**config.mk**
```make
export PLATFORM = asap7
export DESIGN_NAME = yin_tau_search
export DESIGN_NICKNAME = d
export VERILOG_FILES = /design/src/rtl/yin_tau_search.sv
export SDC_FILE = /design/constraint.sdc
export NUM_CORES = 2
export LEC_CHECK = 0
export BUFFER_PORTS_ARGS = -buffer_cell BUFx4_ASAP7_75t_R
export CAP_MARGIN = 20
export CORE_MARGIN = 1.2
export CORE_UTILIZATION = 30
export CORNER = TC
export DETAILED_ROUTE_END_ITERATION = 6
export SYNTH_ARGS = -nofsm -noshare
export SYNTH_HDL_FRONTEND = slang
export SYNTH_SLANG_ARGS = --single-unit
```
**constraint.sdc**
```tcl
# times in ps, capacitances in fF
create_clock -name clk -period 1180 [get_ports clk]
set_input_delay 59 -clock clk [delete_from_list [all_inputs] [get_ports clk]]
set_output_delay 59 -clock clk [all_outputs]
set_load 1 [all_outputs]
```
**src/rtl/yin_tau_search.sv**
```systemverilog
// rtl/yin_tau_search.sv - YIN pitch-period selector over a streamed d'(tau) frame
// First sub-threshold tau, refined to its dip minimum; global-minimum fallback when nothing crosses.
module yin_tau_search #(
  parameter int DATA_W          = 60,
  parameter int TAU_W           = 8,
  parameter int MAX_TAU         = 40,
  parameter int MIN_TAU         = 2,
  parameter int THR_DEN         = 100,
  parameter int FALLBACK_GLOBAL = 1
) (
  input  logic              clk,
  input  logic              reset,
  input  logic              start,
  input  logic [DATA_W-1:0] avg,
  input  logic [7:0]        thr_num,
  input  logic              s_valid,
  output logic              s_ready,
  input  logic [DATA_W-1:0] s_data,
  output logic              busy,
  output logic              done,
  output logic [TAU_W-1:0]  tau_out,
  output logic              tau_found,
  output logic [DATA_W-1:0] min_val
);

  localparam int              THR_W    = DATA_W + 8;
  localparam int              CMP_W    = DATA_W + 32;
  localparam logic [TAU_W-1:0] LAST_IDX = TAU_W'(MAX_TAU - 1);
  localparam logic [TAU_W-1:0] MIN_IDX  = TAU_W'(MIN_TAU);
  localparam logic [31:0]     DEN      = 32'(THR_DEN);

  typedef enum logic [2:0] {
    IDLE,
    SEARCH,
    DESCEND,
    DRAIN,
    DONE
  } state_t;

  state_t              state, state_nxt;
  logic [TAU_W-1:0]    idx, idx_nxt;
  logic [THR_W-1:0]    thr, thr_nxt;
  logic [DATA_W-1:0]   gmin, gmin_nxt;
  logic [TAU_W-1:0]    gtau, gtau_nxt;
  logic [DATA_W-1:0]   cval, cval_nxt;
  logic [TAU_W-1:0]    cand, cand_nxt;
  logic [TAU_W-1:0]    tau_out_nxt;
  logic                tau_found_nxt;
  logic [DATA_W-1:0]   min_val_nxt;

  logic                xfer;
  logic                counted;
  logic                last;
  logic                hit;
  logic [CMP_W-1:0]    scaled;

  assign s_ready = (state == SEARCH) || (state == DESCEND) || (state == DRAIN);
  assign busy    = (state != IDLE);
  assign done    = (state == DONE);

  // Threshold test by cross-multiplication at full width, so no divider and no truncation.
  assign xfer    = s_valid && s_ready;
  assign counted = (idx >= MIN_IDX);
  assign last    = (idx == LAST_IDX);
  assign scaled  = CMP_W'(s_data) * CMP_W'(DEN);
  assign hit     = counted && (scaled < CMP_W'(thr));

  always_comb begin
    state_nxt     = state;
    idx_nxt       = idx;
    thr_nxt       = thr;
    gmin_nxt      = gmin;
    gtau_nxt      = gtau;
    cval_nxt      = cval;
    cand_nxt      = cand;
    tau_out_nxt   = tau_out;
    tau_found_nxt = tau_found;
    min_val_nxt   = min_val;

    case (state)
      IDLE: begin
        if (start) begin
          thr_nxt   = THR_W'(avg) * THR_W'(thr_num);
          idx_nxt   = '0;
          gmin_nxt  = '1;
          gtau_nxt  = '0;
          cval_nxt  = '0;
          cand_nxt  = '0;
          state_nxt = SEARCH;
        end
      end
      SEARCH: begin
        if (xfer) begin
          idx_nxt = idx + TAU_W'(1);
          if (counted && (s_data < gmin)) begin
            gmin_nxt = s_data;
            gtau_nxt = idx;
          end
          if (hit) begin
            cand_nxt  = idx;
            cval_nxt  = s_data;
            state_nxt = DESCEND;
          end
        end
      end
      DESCEND: begin
        if (xfer) begin
          idx_nxt = idx + TAU_W'(1);
          if (s_data < cval) begin
            cand_nxt = idx;
            cval_nxt = s_data;
          end else begin
            state_nxt = DRAIN;
          end
        end
      end
      DRAIN: begin
        if (xfer) idx_nxt = idx + TAU_W'(1);
      end
      DONE: begin
        state_nxt = IDLE;
      end
      default: begin
        state_nxt = IDLE;
      end
    endcase

    // The final beat overrides every other transition and commits the result.
    if (xfer && last) begin
      state_nxt = DONE;
      if ((state == SEARCH) && !hit) begin
        tau_found_nxt = 1'b0;
        if (FALLBACK_GLOBAL != 0) begin
          tau_out_nxt = gtau_nxt;
          min_val_nxt = gmin_nxt;
        end else begin
          tau_out_nxt = '0;
          min_val_nxt = '0;
        end
      end else begin
        tau_found_nxt = 1'b1;
        tau_out_nxt   = cand_nxt;
        min_val_nxt   = cval_nxt;
      end
    end
  end

  always_ff @(posedge clk) begin
    if (!reset) begin
      state     <= IDLE;
      idx       <= '0;
      thr       <= '0;
      gmin      <= '0;
      gtau      <= '0;
      cval      <= '0;
      cand      <= '0;
      tau_out   <= '0;
      tau_found <= 1'b0;
      min_val   <= '0;
    end else begin
      state     <= state_nxt;
      idx       <= idx_nxt;
      thr       <= thr_nxt;
      gmin      <= gmin_nxt;
      gtau      <= gtau_nxt;
      cval      <= cval_nxt;
      cand      <= cand_nxt;
      tau_out   <= tau_out_nxt;
      tau_found <= tau_found_nxt;
      min_val   <= min_val_nxt;
    end
  end

endmodule

```
==> Word level (Yosys, flattened, before mapping) <==
Index checks and enable logic that the tools add are counted.
{ "totals": {"regBits": 284, "in_bits": 132, "out_inout_bits": 72, "elab_cells": 87} }
{ "op_classes": {"addsub": 1, "n_mul": 2, "n_lt_le_gt_ge": 4, "n_eq_ne": 17, "n_mux": 33, "bitwise": 2, "reduce_logical": 17} }
{ "op_table": {"columns": ["operator", "count"], "rows": [
  ["$mux 60", 9],
  ["$pmux 60 s3", 1],
  ["$lt 60x60->1", 2],
  ["$pmux 60 s2", 1],
  ["$mux 8", 11],
  ["$lt 67x68->1", 1],
  ["$mul 60x8->68", 1],
  ["$mul 60x5->65 const B", 1],
  ["$pmux 8 s2", 2],
  ["$pmux 8 s3", 1],
  ["$mux 3", 6],
  ["$ne 3x2->1 const B", 4],
  ["$pmux 3 s4", 1],
  ["$reduce_and 6->1", 2],
  ["$ne 2x2->1 const B", 5],
  ["$add 8x1->8 const B", 1],
  ["$eq 8x6->1 const B", 1],
  ["$ge 8x2->1 const B", 1],
  ["$eq 3x2->1 const B", 2],
  ["$logic_and 1x1->1", 5],
  ["$ne 2x1->1 const B", 2],
  ["$eq 3x1->1 const B", 1],
  ["$eq 3x3->1 const B", 1],
  ["$logic_not 3->1", 1],
  ["other kinds (11)", 13]
]} }

==> Logic depth before layout (Yosys ltp) <==
{ "depth": {"ltp_word": 7, "ltp_mapped": 29, "mapped_depth_nobuf": 28} }

==> Least setup slack after synthesis <==
No wires, ideal clock.
{ "synth_path": {"path_kind": "input to register", "from": "in thr_num[2]", "to": "reg thr[65]", "setup_time_ps": 17.9, "arrival_ps": 932.0, "required_time_ps": 1162.1, "setup_slack_ps": 230.0, "path_stages": 28, "path_buffers": 2, "path_cell_list": "BUFx2 > BUFx2 > AND2x2 > FAx1 > INVx1 > FAx1 > INVx1 > FAx1 > INVx1 > FAx1 > XNOR2x2 > OR4x1 > OA211x2 > OA21x2 > OA21x2 > OA21x2 > OA21x2 > OA211x2 > OA21x2 > OA211x2 > OA21x2 > OA21x2 > OA21x2 > OR4x1 > AND3x1 > OA22x2 > XNOR2x2 > OA21x2"} }
{ "synth_via": {"elab_chain_len": 1} }
{ "synth_lines": {"columns": ["item", "line", "rtl"], "rows": [
  ["from (decl)", "15", "input logic [7:0] thr_num,"],
  ["$mul 60x8->68", "83", "thr_nxt = THR_W'(avg) * THR_W'(thr_num);"],
  ["to (signal assigned)", "163", "thr <= thr_nxt;"],
  ["to (decl)", "42", "logic [THR_W-1:0] thr, thr_nxt;"]
]} }
Every way passes these cells.
A chain may end at the register's enable or synchronous reset.

==> Worst setup path after layout <==
{ "layout_path": {"from": "in thr_num[3]", "to": "reg thr[65]"} }
Same word-level chain as after synthesis.

==> out/qor.yml <==
synth:
  synth_nets: 5945
  ys_types: 46
  syn_avg_cell_area_um2: 0.116
  yosysWarningCount: 1
  syn_area_um2: 632
  yosysTopAreaCell: "DFFHQNx1"
  yosysMostFrequentCell: "AND2x2"
  yosysSeqAreaShare_pct: 13.1
  synth_cells: 5467
  async_flop_share_pct: 0
  netlist_top_cells_count: "AND2x2 (843), INVx1 (802), NAND2x1 (401), FAx1 (346), DFFHQNx1 (284)"
  synth_area_leaders: "DFFHQNx1 (13%), AND2x2 (12%), FAx1 (11%), INVx1 (5.6%), NAND2x1 (5.6%)"
  synth_seq_cells: 284
  synth_top_area_share_pct: 13.1
  synthFlopType: "DFFHQNx1"
sta:
  period_share_pct: 80.7
  setup_tns_ps: 0
  holdWs_ps: 27.4
  fmax_ghz: 1.05
  worst_slack_ps: 228
  setup_viol: 0
  slew_headroom_pct: -9.62
  hold_viol_final: 0
  post-route-min-period_ps: 952
  rsz0062_at_grt: "no"
  clock_skew_ps: 13.3
  maxSlewViolCount: 62
  tightest_slew_ps: 351
cells_and_area:
  register_area_um2: 82.8
  nets: 5881
  synthToLayoutAreaGrowth_pct: 3.78
  fin_cells: 5840
  nFillCells: 9677
  drive_above_1_share_pct: 40.7
  multi_input_area_um2: 490
  diodes: 0
clock_tree:
  cts_made_buffers: 20
  htreeDepth: 1
  cts-root-buf: "BUFx16f"
  tritoncts: "done"
  cts_buffer_depth: 3
  cts_sinks: 284
  clock_latency_ps: 87
  ctsHoldBuffers: 0
  ctsResizeCount: 0
  path_clk_slew_ps: 18
  postCtsSetupBuffers: 0
route:
  postRouteAntennaNets: 0
  drc: 0
  routed_wl_um: 16500
  drt_iter0_drc: 1203
  post_drt_wl_per_cell_um: 2.82
  drt_first_pass_iters: 5
  vias: 48200
  via_per_inst: 8.26
critical_path:
  reg2regPathDepth: 18
  r2r-end: "gmin[33]$_SDFF_PN0_"
  cp_common_cell: "OA21x2"
  path_max_fanout: 61
  r2r-start: "gmin[1]$_SDFF_PN0_"
  crit_start: "thr_num[3]"
  start_kind: "input port"
  cpMaxStageDelayCell: "FAx1"
  max_stage_delay_ps: 87
  arrival_ps: 1018
  crit_path_end: "thr[65]$_SDFFE_PN0P_"
  worst_setup_path_end_kind: "register"
  crit_family: "compound AO/OA/AOI/OAI gates"
  r2r_setup_slack_ps: 387
  cp_num_cells: 27
  required_ps: 1246
  cp_num_buf_inv: 4
  critPathKind: "input port to register"
floorplanning:
  die-area_um2: 2330
  ios: 204
  core_area_um2: 2090
  die_w_um: 48.3
  die_h_um: 48.3
  start_util_pct: 30.2
  rows: 169
flow_run:
  drv_cap: 0
placed_design:
  gp_congestion: 0.602
  numPortBuffers: 203
  place_ws_ps: 144
  place_inst: 5804
  dp_hpwl_um: 12900
power:
  peakVddDrop_uv: 2030
  p_per_area_nw_per_um2: 4240
  power_leakage_nw: 518
  power.total_mw: 2.78
status:
  status: "finished, violations left"
  violations: "max-slew violations"
global_route:
  grt_pass1_vias: 43400
  grt_max_degree: 117
  grt_overflow: 0
  grt_first_pass_wirelength_um: 24800
  track_usage_pct: 8.22
min_path:
  hp-class: "input port to register"
  hold_depth: 3
==> sequential cells by signal, summed over array words and instances, names as in the netlist <==
register / cells
tau_out: 8
min_val: 60
tau_found: 1
state: 3
idx: 8
thr: 68
cand: 8
gtau: 8
cval: 60
gmin: 60
==> worst min path at each step <==
stage                                start                      to  slack (ps)
detailed placement  tau_found$_SDFFE_PN0P_  tau_found$_SDFFE_PN0P_          59
finish                             s_valid     idx[0]$_SDFFE_PN0P_          27
floorplan           tau_found$_SDFFE_PN0P_  tau_found$_SDFFE_PN0P_          51
global route                       s_valid     idx[0]$_SDFFE_PN0P_          24
global placement    tau_found$_SDFFE_PN0P_  tau_found$_SDFFE_PN0P_          58
CTS                                s_valid     idx[0]$_SDFFE_PN0P_          22
==> worst register-to-register path, stage delays in order, from the launching register on <==
cell	delay [ps]
DFFHQNx1	64
OA22x2	34
AO221x1	30
AO22x1	29
MAJx2	30
MAJx2	30
MAJx2	29
MAJx2	28
OA211x2	36
AO221x1	35
MAJx2	29
AO21x1	24
AO21x1	28
AO221x1	46
AOI21x1	19
BUFx3	47
AND2x2	109
BUFx3	90
AOI221x1	43
==> final cells by class <==
class | count | share of cell area [%]
Clock inverter | 11 | 0.371
Clock buffer | 25 | 1.48
Multi-Input combinational cell | 4057 | 74.7
Sequential cell | 284 | 12.6
Timing Repair Buffer | 224 | 3.48
Tap cell | 423 | 1.88
Inverter | 816 | 5.48
==> per-stage QoR <==
step | area (µm²) | utilization [%]
final | 656 | 31.4
after global routing | 656 | 31.4
after CTS | 656 | 31.4
after detailed placement | 644 | 30.8
after global placement | 644 | 30.8
after floorplan | 632 | -
==> metal layers <==
| layer | track usage [%] | wire length [µm] | vias to the layer above |
|---|---|---|---|
| M4 | 1.79 | 1710 | 202 |
| M6 | 0 | 4 | 0 |
| M3 | 15.8 | 7590 | 2768 |
| M7 | 0 | 0 | - |
| M2 | 20.6 | 6570 | 27700 |
| M1 | - | - | 17600 |
| M5 | 1.87 | 613 | 8 |
==> cell families after synthesis <==
logic type               synth area share [%]
AND/OR/NAND/NOR                          25.8
AO/OA/AOI/OAI                            27.4
buffers and inverters                    9.40
adder cells (fa/ha/maj)                  15.2
XOR/XNOR                                 9.15
flip-flops                               13.1
==> power by group <==
group          switching [mW]  total [mW]  internal (mW)
logic                    1.02        2.03           1.01
clock network           0.128       0.322          0.193
registers              0.0623       0.427          0.365
total                    1.21        2.78           1.57
==> placed cells by master (no fill, tap or decap), types with 31 or more instances in the layout <==
| cell type | count |
|---|---|
| AND3x1 | 109 |
| OAI21x1 | 134 |
| DFFHQNx1 | 284 |
| AND4x1 | 50 |
| OR2x2 | 99 |
| OA211x2 | 119 |
| AOI22x1 | 42 |
| FAx1 | 346 |
| NAND2x1 | 401 |
| AO21x1 | 223 |
| OA21x2 | 199 |
| OR3x1 | 130 |
| INVx1 | 800 |
| OR4x1 | 31 |
| AO221x1 | 128 |
| NOR2x1 | 63 |
| AO22x1 | 165 |
| AND2x2 | 843 |
| MAJx2 | 193 |
| AOI21x1 | 63 |
| BUFx4 | 203 |
| XOR2x2 | 150 |
| XNOR2x2 | 206 |
| AO32x1 | 78 |
| NOR3x1 | 38 |
| AOI221x1 | 59 |
Note: power is estimated with default switching activity, not from simulation.
